$ cat src/rtl/conv1d_pkg.sv
// Shared definitions for the 1-D window convolution engine.
// Optional build macro CONV1D_RELU_EN (used by conv1d_mac5) clamps negative results to zero.
package conv1d_pkg;

    typedef enum logic [1:0] {
        ST_IDLE  = 2'd0,
        ST_RUN   = 2'd1,
        ST_DRAIN = 2'd2
    } state_e;

    localparam int NUM_TAPS   = 5;
    localparam int CENTRE_TAP = 2;

    // Growth of a sum of NUM_TAPS full-scale products: 5 terms need 3 extra bits.
    localparam int ACC_GUARD_BITS = 3;

    // Narrowest accumulator that can never overflow for a given sample width.
    function automatic int acc_min_width(input int bw);
        return 2 * bw + ACC_GUARD_BITS;
    endfunction

endpackage

$ cat src/rtl/conv1d_mac5.sv
// Five-tap multiply-accumulate: registered products, then registered adder tree.
// Latency 2 cycles; a valid bit and an opaque tag ride alongside the data.
// With CONV1D_RELU_EN defined, negative sums are clamped to zero in the output stage.
module conv1d_mac5
    import conv1d_pkg::*;
#(
    parameter int Bit_width = 8,
    parameter int Acc_width = 20,
    parameter int Tag_width = 10
) (
    input  logic                        Clk,
    input  logic                        Reset,
    input  logic                        vld_i,
    input  logic signed [Bit_width-1:0] tap_i [NUM_TAPS],
    input  logic signed [Bit_width-1:0] wgt_i [NUM_TAPS],
    input  logic        [Tag_width-1:0] tag_i,
    output logic                        vld_o,
    output logic signed [Acc_width-1:0] sum_o,
    output logic        [Tag_width-1:0] tag_o
);

    localparam int PROD_W = 2 * Bit_width;
    localparam int SUM_W  = acc_min_width(Bit_width);

    logic signed [PROD_W-1:0]    prod_p2_q [NUM_TAPS];
    logic                        vld_p2_q;
    logic        [Tag_width-1:0] tag_p2_q;
    logic signed [SUM_W-1:0]     sum_p2_d;
    logic signed [Acc_width-1:0] sum_p3_q;
    logic                        vld_p3_q;
    logic        [Tag_width-1:0] tag_p3_q;

    function automatic logic signed [SUM_W-1:0] relu_clamp(input logic signed [SUM_W-1:0] x);
`ifdef CONV1D_RELU_EN
        return x[SUM_W-1] ? '0 : x;
`else
        return x;
`endif
    endfunction

    // Stage p2: one signed product per tap.
    always_ff @(posedge Clk) begin
        for (int t = 0; t < NUM_TAPS; t++) begin
            prod_p2_q[t] <= PROD_W'(tap_i[t]) * PROD_W'(wgt_i[t]);
        end
        tag_p2_q <= tag_i;
    end

    // Stage p2 valid bit.
    always_ff @(posedge Clk) begin
        if (Reset) vld_p2_q <= 1'b0;
        else       vld_p2_q <= vld_i;
    end

    // Sign-extended sum of the registered products.
    always_comb begin
        sum_p2_d = '0;
        for (int t = 0; t < NUM_TAPS; t++) begin
            sum_p2_d = sum_p2_d + SUM_W'(prod_p2_q[t]);
        end
    end

    // Stage p3: result register, holds its value between valid beats.
    always_ff @(posedge Clk) begin
        if (Reset) begin
            vld_p3_q <= 1'b0;
            sum_p3_q <= '0;
            tag_p3_q <= '0;
        end else begin
            vld_p3_q <= vld_p2_q;
            if (vld_p2_q) begin
                sum_p3_q <= Acc_width'(relu_clamp(sum_p2_d));
                tag_p3_q <= tag_p2_q;
            end
        end
    end

    assign vld_o = vld_p3_q;
    assign sum_o = sum_p3_q;
    assign tag_o = tag_p3_q;

endmodule

$ cat src/rtl/conv1d_window_engine.sv
// Walks addresses 0..Last_index of a 5-tap window RAM, masks taps that fall
// outside the processed range and streams one convolution result per address.
// Optional build macro CONV1D_RELU_EN (handled in conv1d_mac5) enables ReLU output.
module conv1d_window_engine
    import conv1d_pkg::*;
#(
    parameter int Bit_width          = 8,
    parameter int Nr_depth           = 512,
    parameter int Depth_counter_bits = 9,
    parameter int Acc_width          = 20
) (
    input  logic                                 Clk,
    input  logic                                 Reset,
    input  logic                                 Start,
    input  logic        [Depth_counter_bits-1:0] Last_index,
    input  logic signed [Bit_width-1:0]          Weight_0,
    input  logic signed [Bit_width-1:0]          Weight_1,
    input  logic signed [Bit_width-1:0]          Weight_2,
    input  logic signed [Bit_width-1:0]          Weight_3,
    input  logic signed [Bit_width-1:0]          Weight_4,
    output logic                                 Read_en,
    output logic        [Depth_counter_bits-1:0] Address_depth_read,
    input  logic signed [Bit_width-1:0]          Read_data_in_0,
    input  logic signed [Bit_width-1:0]          Read_data_in_1,
    input  logic signed [Bit_width-1:0]          Read_data_in_2,
    input  logic signed [Bit_width-1:0]          Read_data_in_3,
    input  logic signed [Bit_width-1:0]          Read_data_in_4,
    output logic                                 Out_valid,
    output logic signed [Acc_width-1:0]          Out_data,
    output logic        [Depth_counter_bits-1:0] Out_index,
    output logic                                 Busy,
    output logic                                 Done
);

    localparam int D     = Depth_counter_bits;
    localparam int EXT_W = D + 1;
    localparam int TAG_W = D + 1;
    localparam logic [D-1:0] MAX_IDX = D'(Nr_depth - 1);

    state_e                      state_q, state_d;
    logic        [D-1:0]         addr_q, addr_d;
    logic                        re_q, re_d;
    logic                        accept;
    logic        [D-1:0]         last_q;
    logic signed [Bit_width-1:0] wgt_q     [NUM_TAPS];
    logic signed [Bit_width-1:0] rd        [NUM_TAPS];
    logic signed [Bit_width-1:0] win       [NUM_TAPS];
    logic signed [Bit_width-1:0] tap_p1_q  [NUM_TAPS];
    logic                        vld_p1_q;
    logic        [TAG_W-1:0]     tag_p1_q;
    logic        [EXT_W-1:0]     addr_ext, last_ext;
    logic                        vld_p3;
    logic        [TAG_W-1:0]     tag_p3;
    logic                        done;

    assign rd[0] = Read_data_in_0;
    assign rd[1] = Read_data_in_1;
    assign rd[2] = Read_data_in_2;
    assign rd[3] = Read_data_in_3;
    assign rd[4] = Read_data_in_4;

    // The final result carries a flag in its tag's top bit.
    assign done = vld_p3 & tag_p3[D];

    // Next state, read enable and address counter.
    always_comb begin
        state_d = state_q;
        addr_d  = addr_q;
        re_d    = 1'b0;
        accept  = 1'b0;
        case (state_q)
            ST_IDLE: begin
                if (Start) begin
                    accept  = 1'b1;
                    state_d = ST_RUN;
                    addr_d  = '0;
                    re_d    = 1'b1;
                end
            end
            ST_RUN: begin
                if (addr_q == last_q) begin
                    state_d = ST_DRAIN;
                end else begin
                    addr_d = addr_q + 1'b1;
                    re_d   = 1'b1;
                end
            end
            ST_DRAIN: begin
                if (done) state_d = ST_IDLE;
            end
            default: state_d = ST_IDLE;
        endcase
    end

    // FSM and read-port registers.
    always_ff @(posedge Clk) begin
        if (Reset) begin
            state_q <= ST_IDLE;
            addr_q  <= '0;
            re_q    <= 1'b0;
        end else begin
            state_q <= state_d;
            addr_q  <= addr_d;
            re_q    <= re_d;
        end
    end

    // Job parameters are frozen at acceptance; a Last_index beyond the RAM is clamped.
    always_ff @(posedge Clk) begin
        if (accept) begin
            last_q   <= (Last_index > MAX_IDX) ? MAX_IDX : Last_index;
            wgt_q[0] <= Weight_0;
            wgt_q[1] <= Weight_1;
            wgt_q[2] <= Weight_2;
            wgt_q[3] <= Weight_3;
            wgt_q[4] <= Weight_4;
        end
    end

    // Zero taps whose address lies outside 0..last; one extra bit keeps A+2 from wrapping.
    assign addr_ext = {1'b0, addr_q};
    assign last_ext = {1'b0, last_q};

    always_comb begin
        for (int t = 0; t < NUM_TAPS; t++) begin
            win[t] = '0;
            if (t < CENTRE_TAP) begin
                if (addr_ext >= EXT_W'(CENTRE_TAP - t)) win[t] = rd[t];
            end else begin
                if ((addr_ext + EXT_W'(t - CENTRE_TAP)) <= last_ext) win[t] = rd[t];
            end
        end
    end

    // Stage p1: capture the masked window with its centre address and last-address flag.
    always_ff @(posedge Clk) begin
        for (int t = 0; t < NUM_TAPS; t++) begin
            tap_p1_q[t] <= win[t];
        end
        tag_p1_q <= {addr_q == last_q, addr_q};
    end

    // Stage p1 valid bit follows the read enable by one cycle.
    always_ff @(posedge Clk) begin
        if (Reset) vld_p1_q <= 1'b0;
        else       vld_p1_q <= re_q;
    end

    conv1d_mac5 #(
        .Bit_width (Bit_width),
        .Acc_width (Acc_width),
        .Tag_width (TAG_W)
    ) u_mac5 (
        .Clk   (Clk),
        .Reset (Reset),
        .vld_i (vld_p1_q),
        .tap_i (tap_p1_q),
        .wgt_i (wgt_q),
        .tag_i (tag_p1_q),
        .vld_o (vld_p3),
        .sum_o (Out_data),
        .tag_o (tag_p3)
    );

    assign Read_en            = re_q;
    assign Address_depth_read = addr_q;
    assign Busy               = (state_q != ST_IDLE);
    assign Out_valid          = vld_p3;
    assign Out_index          = tag_p3[D-1:0];
    assign Done               = done;

endmodule
$ cat config.mk
export PLATFORM = asap7
export DESIGN_NAME = conv1d_window_engine
export DESIGN_NICKNAME = d
export VERILOG_FILES = /design/src/rtl/conv1d_pkg.sv /design/src/rtl/conv1d_mac5.sv /design/src/rtl/conv1d_window_engine.sv
export SDC_FILE = /design/constraint.sdc
export NUM_CORES = 1
export LEC_CHECK = 0
export BUFFER_PORTS_ARGS = -buffer_cell BUFx2_ASAP7_75t_R
export CELL_PAD_IN_SITES_DETAIL_PLACEMENT = 0
export CELL_PAD_IN_SITES_GLOBAL_PLACEMENT = 1
export CORE_ASPECT_RATIO = 2
export CORE_UTILIZATION = 49
export CORNER = TC
export DETAILED_ROUTE_END_ITERATION = 8
export GPL_ROUTABILITY_DRIVEN = 0
export GPL_TIMING_DRIVEN = 0
export PLACE_DENSITY = 0.82
export SYNTH_ARGS = -nofsm -noshare
export SYNTH_HDL_FRONTEND = slang
export SYNTH_HIERARCHICAL = 1
export SYNTH_MINIMUM_KEEP_SIZE = 0
export SYNTH_SLANG_ARGS = --single-unit
$ cat constraint.sdc
# times in ps, capacitances in fF
create_clock -name Clk -period 900 [get_ports Clk]
set_clock_uncertainty 10 [all_clocks]
set_input_delay 180 -clock Clk [delete_from_list [all_inputs] [get_ports Clk]]
set_output_delay 180 -clock Clk [all_outputs]
set_load 0.5 [all_outputs]
==> results.md, run 1 <==
- Status: complete, no violations
- Share of layout cells above drive strength 1: 42.9%
- Die width: 19.8 microns
- Seq/Total Area, Yosys: 21.9%
- Die area: 744 sq um
- Ant diodes: 0
- Leading register cell type out of synthesis: DFFHQNx1
- Routed Wire Length: 5760 microns
- Slew Viols, Final: 0
- First-pass GRT wire length: 9340 microns
- CP most frequent cell: MAJx2
- Cts hold-fix bufs: 0
- Max-Cap Viols: 0
- YS warnings: 33
- Reg2Reg Setup Slack: 104 ps
- Root buffer cell: BUFx8
- Switching Share: 40.6%
- Via count: 18900
- Slowest-stage cell, CP: FAx1
- Synthesized area per cell: 0.119 sq um
- Fill cells: 3380
- Hold Path Class: reg -> reg
- Post-synth cell types: 41
- Fraction of registers with async set/reset: 0%
- Worst Max-Slew Pin Slew: 148 ps
- Post-route setup TNS: 0 ps
- M4 wire length: 272 microns
- Largest net degree at the start of global routing: 26
- Final period utilization: 88.4%
- Top-area cell type share of the netlist area: 21.9%
- Switching power of the nets: 0.00141 W
- Max IR drop VDD: 7.19 mV
- Total Power: 0.00347 W
- Worst Path Class, Setup: reg -> reg
- Final Hold Vio Count: 0
- Worst-path clk slew: 19 ps
- Critical Path Max Stage Delay: 66 ps
- P_leak: 281 nW
- Area delta synth->final: 7.63%
- Number of routed nets with antenna violations: 0
- Vias per inst: 6.23
- Main area contributors after synthesis: DFFHQNx1 (22%), FAx1 (17%), AND2x2 (10%), XNOR2x2 (10%), INVx1 (9.1%)
- Critical Path AT: 861 ps
- PortBufs: 133
- Die height: 37.6 microns
- Core Rows: 131
- RSZ-0062 raised after global routing: false
- Worst Setup End Kind: register
- CP cell instances: INVx1 > BUFx2 > BUFx2 > NAND2x1 > XNOR2x2 > FAx1 > XOR2x2 > FAx1 > NOR2x1 > FAx1 > INVx1 > FAx1 > MAJx2 > MAJx2 > MAJx2 > MAJx2 > MAJx2 > MAJx2 > MAJx2 > MAJx2 > OA211x2
- DRC: 0
- Nets: 3122
- # setup viols final: 0
- Resized cells post-CTS: 0
- CTS tree: built
- Combinational fraction of design power: 79.3%
- Vias in the first global route: 19600
- WP data required: 966 ps
- Relative slew slack: 53.7%
- Mapped Area: 310 sq um
- Syn Inst Count: 2615
- Initial Utilization: 49.4%
- Final HPWL from detailed placement: 5080 microns
- Clock buffer depth: 3
- Wire length on M3: 3600 microns
- Max Freq: 1260 MHz
- H-Tree Level Count: 1
- Yosys top cell by area: DFFHQNx1
- Num CTS Buffers: 14
- 1st-pass router iterations: 4
- Worst-Skew Late Latency: 85 ps
- Startpoint class of the critical path: register
- Seq pwr share: 13.7%
- Total global-route track usage: 9.69%
- Syn Nets: 2973
- # clock sinks: 233
- WL/cell: 1.90 microns
- Setup bufs post-CTS: 0
- Clock power frac: 7.0%
- Internal power: 0.00206 W
- PD cells: 10400 nW/um^2
- Initial drt markers: 453
- CORE AREA: 628 sq um
- Flop and latch count out of synthesis: 233
- GR Overflow Total: 0
- Crit path time final: 796 ps
- M2 wire length: 1770 microns
- CP max FO: 10
- I/O pin count: 134
## cells in the final DEF (no fill, tap or decap), types with 8 or more instances in the layout
master and count:
NAND2x1 127, FAx1 266, INVx1 645, OA21x2 30
BUFx2 253, BUFx16f 12, NAND2x2 9, DFFHQNx1 233
AND3x1 39, OR2x2 28, OA211x2 33, AND4x1 38
AO32x1 9, OR3x1 38, XNOR2x2 195, AND2x2 368
MAJx2 122, NOR2x1 52, AO21x1 88, AO21x2 8
XOR2x2 101, OR4x1 13
## synth_stat cells (2+ instances only)
library cell,n
AND2x2,368
AO211x2,3
OA22x2,4
AO221x1,5
AND4x1,38
OAI21x1,7
OA21x2,30
OA211x2,33
OR5x1,4
AOI22x1,4
INVx1,645
AO21x2,8
NAND2x1,127
AO32x1,9
BUFx6f,6
FAx1,266
OA222x2,2
NOR2x1,52
AOI21x1,5
XOR2x2,101
DFFHQNx1,233
OR3x1,38
NAND3x1,2
MAJx2,122
OR2x2,28
BUFx2,119
NOR3x1,2
XNOR2x2,195
AND3x1,39
NAND2x2,9
AO33x2,2
OR4x1,13
AO21x1,88
## metrics by stage
step | worst slack (ps) | utilization (%) | hold slack (ps) | instance area, sq um | instances
after floorplan | 168 | - | 32.4 | 310 | 2615
after global placement | 119 | 52.2 | 32.4 | 328 | 3010
after detailed placement | 113 | 52.2 | 32.7 | 328 | 3010
after CTS | 103 | 53.2 | 27.5 | 334 | 3034
after global routing | 80.8 | 53.2 | 28.0 | 334 | 3034
final | 104 | 53.2 | 25.8 | 334 | 3034
## registers in the layout, summed over array words and instances, names as in the netlist
| register | flops |
|---|---|
| wgt_q | 40 |
| tap_p1_q | 40 |
| Read_en | 1 |
| state_q | 2 |
| last_q | 9 |
| u_mac5/tag_o | 10 |
| tag_p1_q | 10 |
| u_mac5/vld_p2_q | 1 |
| u_mac5/prod_p2_q | 80 |
| vld_p1_q | 1 |
| u_mac5/tag_p2_q | 10 |
| u_mac5/vld_o | 1 |
| Address_depth_read | 9 |
| u_mac5/sum_o | 19 |
## power by group through the flow
stage          sequential, W  combinational, W  clock (W)
2_1_floorplan       0.000476           0.00253          0
3_3_place_gp        0.000485           0.00273          0
3_5_place_dp        0.000486           0.00276          0
4_1_cts             0.000475           0.00276   0.000247
5_1_grt             0.000476           0.00288   0.000255
6_report            0.000474           0.00275   0.000243
## metal layers
layer / vias up / global-route usage, % / part of all wire [%]
M7: - / 0 / 0
M6: 0 / 0 / 0
M5: 0 / 1.57 / 2.1
M4: 96 / 1.29 / 4.7
M3: 601 / 25.5 / 62
M2: 10700 / 17.4 / 31
M1: 7465 / - / -
## logic make-up (layout without fill, tap and decap cells)
kind of cell / count (synthesis) / count (layout) / share of synthesized area, %
buffers and inverters: 772 / 929 / 12.2
AND/OR/NAND/NOR: 721 / 721 / 20.9
adder cells (fa/ha/maj): 388 / 388 / 22.6
XOR/XNOR: 297 / 297 / 15.3
flip-flops: 233 / 233 / 21.9
AO/OA/AOI/OAI: 204 / 204 / 7.02
## worst paths after layout
check,endpoint,depth (start not counted),startpoint
setup / recovery,u_mac5/prod_p2_q[0][15]$_DFF_P_,21,wgt_q[33]$_DFFE_PP_
hold reg to reg,u_mac5/tag_p2_q[9]$_DFF_P_,1,tag_p1_q[9]$_DFF_P_
hold / removal,u_mac5/tag_p2_q[9]$_DFF_P_,1,tag_p1_q[9]$_DFF_P_
setup reg to reg,u_mac5/prod_p2_q[0][15]$_DFF_P_,21,wgt_q[33]$_DFFE_PP_
## area by class of cell
type	count	area, sq um	share of cell area, %
multi-input cells	1610	205	61.2
flip-flops and latches	233	67.9	20.3
inverters	645	28.2	8.44
well taps	262	7.64	2.29
plain buffers	127	9.75	2.92
clock inverters	4	0.846	0.253
clock buffers	20	5.50	1.65
repair buffers	133	9.70	2.90
## critical path, delay by kind of cell (launching register included)
family                     cells  cell delay, ps
buffers and inverters          4             107
adders and majority gates     12             441
and+or+nand+nor                2              44
AOI/OAI and AO/OA              1              40
DFF                            1              51
xor gates and xnor gates       2              87
(Power assumes the default switching activity.)
==> run 2, diff against run 1 <==
Settings changed: CELL_PAD_IN_SITES_DETAIL_PLACEMENT 0 to 1, CELL_PAD_IN_SITES_GLOBAL_PLACEMENT 1 to 2, CORE_UTILIZATION 49 to 44, PLACE_DENSITY 0.82 to 0.88.
Clock period 900 ps to 1030 ps, I/O delays scaled along.
==> results.md, run 2 (synthesized netlist as in run 1, its figures left out) <==
- Status: complete, no violations
- Routed Wire Length: 6330 microns (+9.8%)
- Setup bufs post-CTS: 0 (unchanged)
- Die area: 822 sq um (+10%)
- Area delta synth->final: 7.62% (about the same)
- PortBufs: 133 (unchanged)
- # clock sinks: 233 (unchanged)
- Max Freq: 1250 MHz (-0.74%)
- Largest net degree at the start of global routing: 27 (+3.8%)
- Most common cell after layout, fill and taps aside: INVx1
- M2 wire length: 1920 microns (+8.6%)
- Total global-route track usage: 9.55% (-0.14 points)
- PD cells: 9070 nW/um^2 (-13%)
- Worst Setup End Kind: register
- Worst Max-Slew Pin Slew: 157 ps (+8.58 ps)
- 1st-pass router iterations: 4 (unchanged)
- Max IR drop VDD: 5.79 mV (-19%)
- Final period utilization: 77.8% (-11 points)
- Relative slew slack: 51.0% (-2.7 points)
- Num CTS Buffers: 14 (unchanged)
- Wire length on M3: 4010 microns (+11%)
- Number of instances in the placed design: 3024 (+0.47%)
- Final Hold Vio Count: 0 (unchanged)
- Cts hold-fix bufs: 0 (unchanged)
- RSZ-0062 raised after global routing: false
- Total Power: 0.00303 W (-13%)
- Critical Path AT: 865 ps (+3 ps)
- Max reg flops: 80 (unchanged)
- Root buffer cell: BUFx8
- Post-DP Area: 328 sq um (+0.12%)
- Biggest register: u_mac5/prod_p2_q
- DRC: 0 (unchanged)
- Initial Utilization: 44.5% (-4.9 points)
- Crit path time final: 802 ps (+5.92 ps)
- Share of layout cells above drive strength 1: 42.9% (unchanged)
- Final core utilization: 47.9% (-5.3 points)
- P_leak: 281 nW (-0.28%)
- GR Overflow Total: 0 (unchanged)
- Final HPWL from detailed placement: 5640 microns (+11%)
- Post-route setup TNS: 0 ps (unchanged)
- I/O pin count: 134 (unchanged)
- Die width: 20.8 microns (+5.0%)
- Initial drt markers: 402 (-11%)
- Worst-Skew Late Latency: 86 ps (about the same)
- Regs by FF count: u_mac5/prod_p2_q (80), tap_p1_q (40), wgt_q (40)
- # setup viols final: 0 (unchanged)
- Reg2Reg Setup Slack: 228 ps (+124 ps)
- Die height: 39.6 microns (+5.2%)
- Worst Path Class, Setup: reg -> reg
- Fill cells: 4807 (+42%)
- Max-Cap Viols: 0 (unchanged)
- Via count: 19000 (+0.59%)
- Nets: 3122 (unchanged)
- M4 wire length: 245 microns (-9.9%)
- WP data required: 1093 ps (+127 ps)
- CORE AREA: 698 sq um (+11%)
- Commonest cells after routing, fill and taps aside: INVx1 (645), AND2x2 (368), FAx1 (266), BUFx2 (253), DFFHQNx1 (233)
- Vias in the first global route: 20500 (+4.6%)
- Vias per inst: 6.23 (+0.13%)
- CTS tree: built
- H-Tree Level Count: 1 (unchanged)
- Core Rows: 138 (+5.3%)
- WL/cell: 2.08 microns (+9.3%)
- Ant diodes: 0 (unchanged)
- Clock buffer depth: 3 (unchanged)
- Resized cells post-CTS: 0 (unchanged)
- Startpoint class of the critical path: register
- Hold Path Class: reg -> reg
- Design area: 334 sq um (about the same)
- First-pass GRT wire length: 10100 microns (+8.6%)
- Slew Viols, Final: 0 (unchanged)
- Number of routed nets with antenna violations: 0 (unchanged)
- Post-Layout Cell Count: 3048 (+0.46%)
- CP max FO: 10 (unchanged)
- Worst-path clk slew: 18 ps (about the same)
-- run 2: cell count changes in the layout (fill, tap and decap cells not counted) --
cell | previous run | this run
CKINVDCx6p67 | 1 | 2
INVx5 | 1 | 0
CKINVDCx5p33 | 1 | 0
BUFx10 | 3 | 1
INVx6 | 0 | 1
BUFx4f | 1 | 3
BUFx24 | 1 | 0
INVx8 | 0 | 1
-- run 2: area by class of cell --
class | count | area (sq um) | share of cell area, %
Clock inverter | 5 | 1.04 | 0.310
Clock buffer | 19 | 4.88 | 1.46
Buffer | 127 | 9.75 | 2.92
Sequential cell | 233 | 67.9 | 20.3
Timing Repair Buffer | 133 | 9.70 | 2.90
Multi-Input combinational cell | 1610 | 205 | 61.2
Inverter | 645 | 28.2 | 8.44
Tap cell | 276 | 8.05 | 2.41
-- run 2: worst max-delay path, cell delays in order, from the launching register on --
cell and delay, ps:
DFFHQNx1 51, INVx1 12, BUFx2 32, BUFx2 42, NAND2x1 19, XNOR2x2 40
FAx1 65, XOR2x2 47, FAx1 66, NOR2x1 25, FAx1 29, INVx1 23
FAx1 30, MAJx2 40, MAJx2 32, MAJx2 31, MAJx2 32, MAJx2 30
MAJx2 32, MAJx2 30, MAJx2 27, OA211x2 40
-- run 2: path summary, 6_finish.rpt --
| kind | end | from | cells after the start |
|---|---|---|---|
| setup / recovery | u_mac5/prod_p2_q[0][15]$_DFF_P_ | wgt_q[33]$_DFFE_PP_ | 21 |
| setup reg to reg | u_mac5/prod_p2_q[0][15]$_DFF_P_ | wgt_q[33]$_DFFE_PP_ | 21 |
| hold reg to reg | u_mac5/tag_p2_q[9]$_DFF_P_ | tag_p1_q[9]$_DFF_P_ | 1 |
| hold / removal | u_mac5/tag_p2_q[9]$_DFF_P_ | tag_p1_q[9]$_DFF_P_ | 1 |
-- run 2: per-stage QoR --
step	setup WS, ps	hold WS [ps]
5_1_grt	202	31.2
2_1_floorplan	298	32.4
4_1_cts	232	29.8
3_3_place_gp	245	32.7
6_report	228	30.1
3_5_place_dp	240	33.0
-- run 2: per-layer routing --
layer	GRT usage [%]	share of wire, %	up-vias
M7	0	0	-
M6	0	0	0
M5	1.70	2.4	0
M4	1.23	3.9	90
M3	25.6	63	477
M2	16.4	30	11000
M1	-	-	7463
-- run 2: where the power goes --
group	total, W	internal, W	switching (W)
Combinational	0.00241	0.00130	0.00112
Sequential	0.000413	0.000388	0.0000252
Clock	0.000202	0.000102	0.0000993
==> run 3, diff against run 2 <==
Settings changed: CORE_UTILIZATION 44 to 41, PLACE_DENSITY 0.88 to 0.83.
Clock period 1030 ps to 800 ps, I/O delays scaled along.
==> results.md, run 3 (synthesized netlist as in run 1, its figures left out) <==
- # setup viols final: 0 (unchanged)
- Reg2Reg Setup Slack: 34 ps (-195 ps)
- FF-to-FF End: u_mac5/prod_p2_q[0][15]$_DFF_P_
- Worst-Skew Late Latency: 86 ps (about the same)
- Root buffer cell: BUFx8
- PortBufs: 133 (unchanged)
- Critical Path AT: 835 ps (-30 ps)
- Hold Path Class: reg -> reg
- DRC: 0 (unchanged)
- H-Tree Level Count: 1 (unchanged)
- Biggest register: u_mac5/prod_p2_q
- Max IR drop VDD: 8.24 mV (+42%)
- Post-route setup TNS: 0 ps (unchanged)
- Core Rows: 143 (+3.6%)
- Top Family by Delay on Critical Path: adder cells
- Startpoint class of the critical path: register
- Total global-route track usage: 9.11% (-0.44 points)
- Die width: 21.5 microns (+3.2%)
- Total Power: 0.00393 W (+30%)
- Commonest cells after routing, fill and taps aside: INVx1 (645), AND2x2 (368), FAx1 (266), BUFx2 (251), DFFHQNx1 (233)
- Initial drt markers: 410 (+2.0%)
- Regs by FF count: u_mac5/prod_p2_q (80), tap_p1_q (40), wgt_q (40)
- Hold path start: tag_p1_q[9]$_DFF_P_
- CP cell instances: INVx1 > BUFx2 > BUFx2 > NAND2x1 > XNOR2x2 > FAx1 > XOR2x2 > FAx1 > INVx1 > FAx1 > INVx1 > FAx1 > MAJx2 > MAJx2 > MAJx2 > MAJx2 > MAJx2 > MAJx2 > MAJx2 > MAJx2 > OA211x2
- Worst Max-Slew Pin Slew: 151 ps (-5.49 ps)
- Worst Setup End Kind: register
- PD cells: 11700 nW/um^2 (+29%)
- CTS tree: built
- I/O pin count: 134 (unchanged)
- 1st-pass router iterations: 4 (unchanged)
- P_leak: 283 nW (+0.76%)
- Die area: 878 sq um (+6.8%)
- Number of routed nets with antenna violations: 0 (unchanged)
- Relative slew slack: 52.7% (+1.7 points)
- RR Startpoint: wgt_q[32]$_DFFE_PP_
- Nets: 3124 (+0.064%)
- Via count: 19000 (-0.13%)
- FF-to-FF path depth: 21 (unchanged)
- Max reg flops: 80 (unchanged)
- WL/cell: 2.10 microns (+1.3%)
- Status: complete, no violations
- Max Freq: 1300 MHz (+4.6%)
- # clock sinks: 233 (unchanged)
- Final Hold Vio Count: 0 (unchanged)
- Critical Path Max Stage Delay: 59 ps (-7 ps)
- Max-Cap Viols: 0 (unchanged)
- Resized cells post-CTS: 0 (unchanged)
- Final period utilization: 95.8% (+18 points)
- WP buf/inv: 5 (+1)
- Slowest-stage cell, CP: FAx1
- CP max FO: 10 (unchanged)
- Share of layout cells above drive strength 1: 42.9% (about the same)
- Largest net degree at the start of global routing: 27 (unchanged)
- Ant diodes: 0 (unchanged)
- WP data required: 869 ps (-225 ps)
- Area delta synth->final: 7.98%
- Slew Viols, Final: 0 (unchanged)
- Worst Path Class, Setup: reg -> reg
- Die height: 40.9 microns (+3.4%)
- Vias in the first global route: 20300 (-0.61%)
- Hold Path End: u_mac5/tag_p2_q[9]$_DFF_P_
- Initial Utilization: 41.5% (-3.0 points)
- CP most frequent cell: MAJx2
- Hold path depth: 1 (unchanged)
- Vias per inst: 6.20 (-0.49%)
- Clock buffer depth: 3 (unchanged)
- Num CTS Buffers: 14 (unchanged)
- Crit path time final: 766 ps (-35.3 ps)
- First-pass GRT wire length: 10300 microns (+1.2%)
- Worst-path clk slew: 20 ps (+2 ps)
- Final HPWL from detailed placement: 5650 microns (+0.30%)
- Routed Wire Length: 6440 microns (+1.7%)
- RSZ-0062 raised after global routing: false
- CORE AREA: 748 sq um (+7.2%)
- GR Overflow Total: 0 (unchanged)
- Most common cell after layout, fill and taps aside: INVx1
run 3: cell types whose count changed in the layout (fill, tap and decap cells not counted), sizes merged:
cell | before | now
BUF | 279 | 281
CKINVDC | 2 | 1
run 3: area by class of cell:
cell class	instances	area (sq um)
buffer	126	9.68
timing repair buffer	136	9.96
sequential	233	67.9
inverter	645	28.2
clock inverter	4	0.656
clock buffer	19	5.89
fill	4946	413
multi-input combinational	1610	205
tap	286	8.34
run 3: metal layers:
metal | wire, microns | vias up | global-route usage [%]
M5 | 152 | 0 | 1.60
M1 | - | 7462 | -
M7 | 0 | - | 0
M2 | 2050 | 10900 | 16.4
M6 | 0 | 0 | 0
M4 | 236 | 92 | 1.08
M3 | 4000 | 475 | 23.9
run 3: worst max path at each step:
stage / startpoint / endpoint / slack, ps / depth (start not counted)
2_1_floorplan: wgt_q[33]$_DFFE_PP_ / u_mac5/prod_p2_q[0][15]$_DFF_P_ / 68 / 21
3_3_place_gp: wgt_q[33]$_DFFE_PP_ / u_mac5/prod_p2_q[0][15]$_DFF_P_ / 18 / 21
3_5_place_dp: wgt_q[33]$_DFFE_PP_ / u_mac5/prod_p2_q[0][15]$_DFF_P_ / 11 / 21
4_1_cts: wgt_q[33]$_DFFE_PP_ / u_mac5/prod_p2_q[0][15]$_DFF_P_ / 15 / 22
5_1_grt: wgt_q[32]$_DFFE_PP_ / u_mac5/prod_p2_q[0][15]$_DFF_P_ / 11 / 21
6_report: wgt_q[32]$_DFFE_PP_ / u_mac5/prod_p2_q[0][15]$_DFF_P_ / 34 / 21
run 3: through the flow:
stage	util, %	cells	hold slack [ps]	area [sq um]	setup slack (ps)
5_1_grt	44.8	3059	31.3	335	11.5
4_1_cts	44.8	3058	28.9	335	14.6
6_report	44.8	3059	29.1	335	33.6
3_3_place_gp	43.9	3034	32.8	328	18.4
3_5_place_dp	43.9	3034	33.0	328	10.6
2_1_floorplan	-	2615	32.4	310	67.9
run 3: power by group:
part | total, W | switching, W | leakage, nW | internal, W
sequential | 0.000528 | 0.0000291 | 52.7 | 0.000499
clock | 0.000293 | 0.000131 | 9.89 | 0.000162
combinational | 0.00311 | 0.00144 | 220 | 0.00167
run 3: repair_timing:
item                                    in CTS  in global routing
pin swaps                                    1                  2
setup buffers                                1                  2
endpoints found under the setup margin       1                  1
hold buffers                                 0                  0
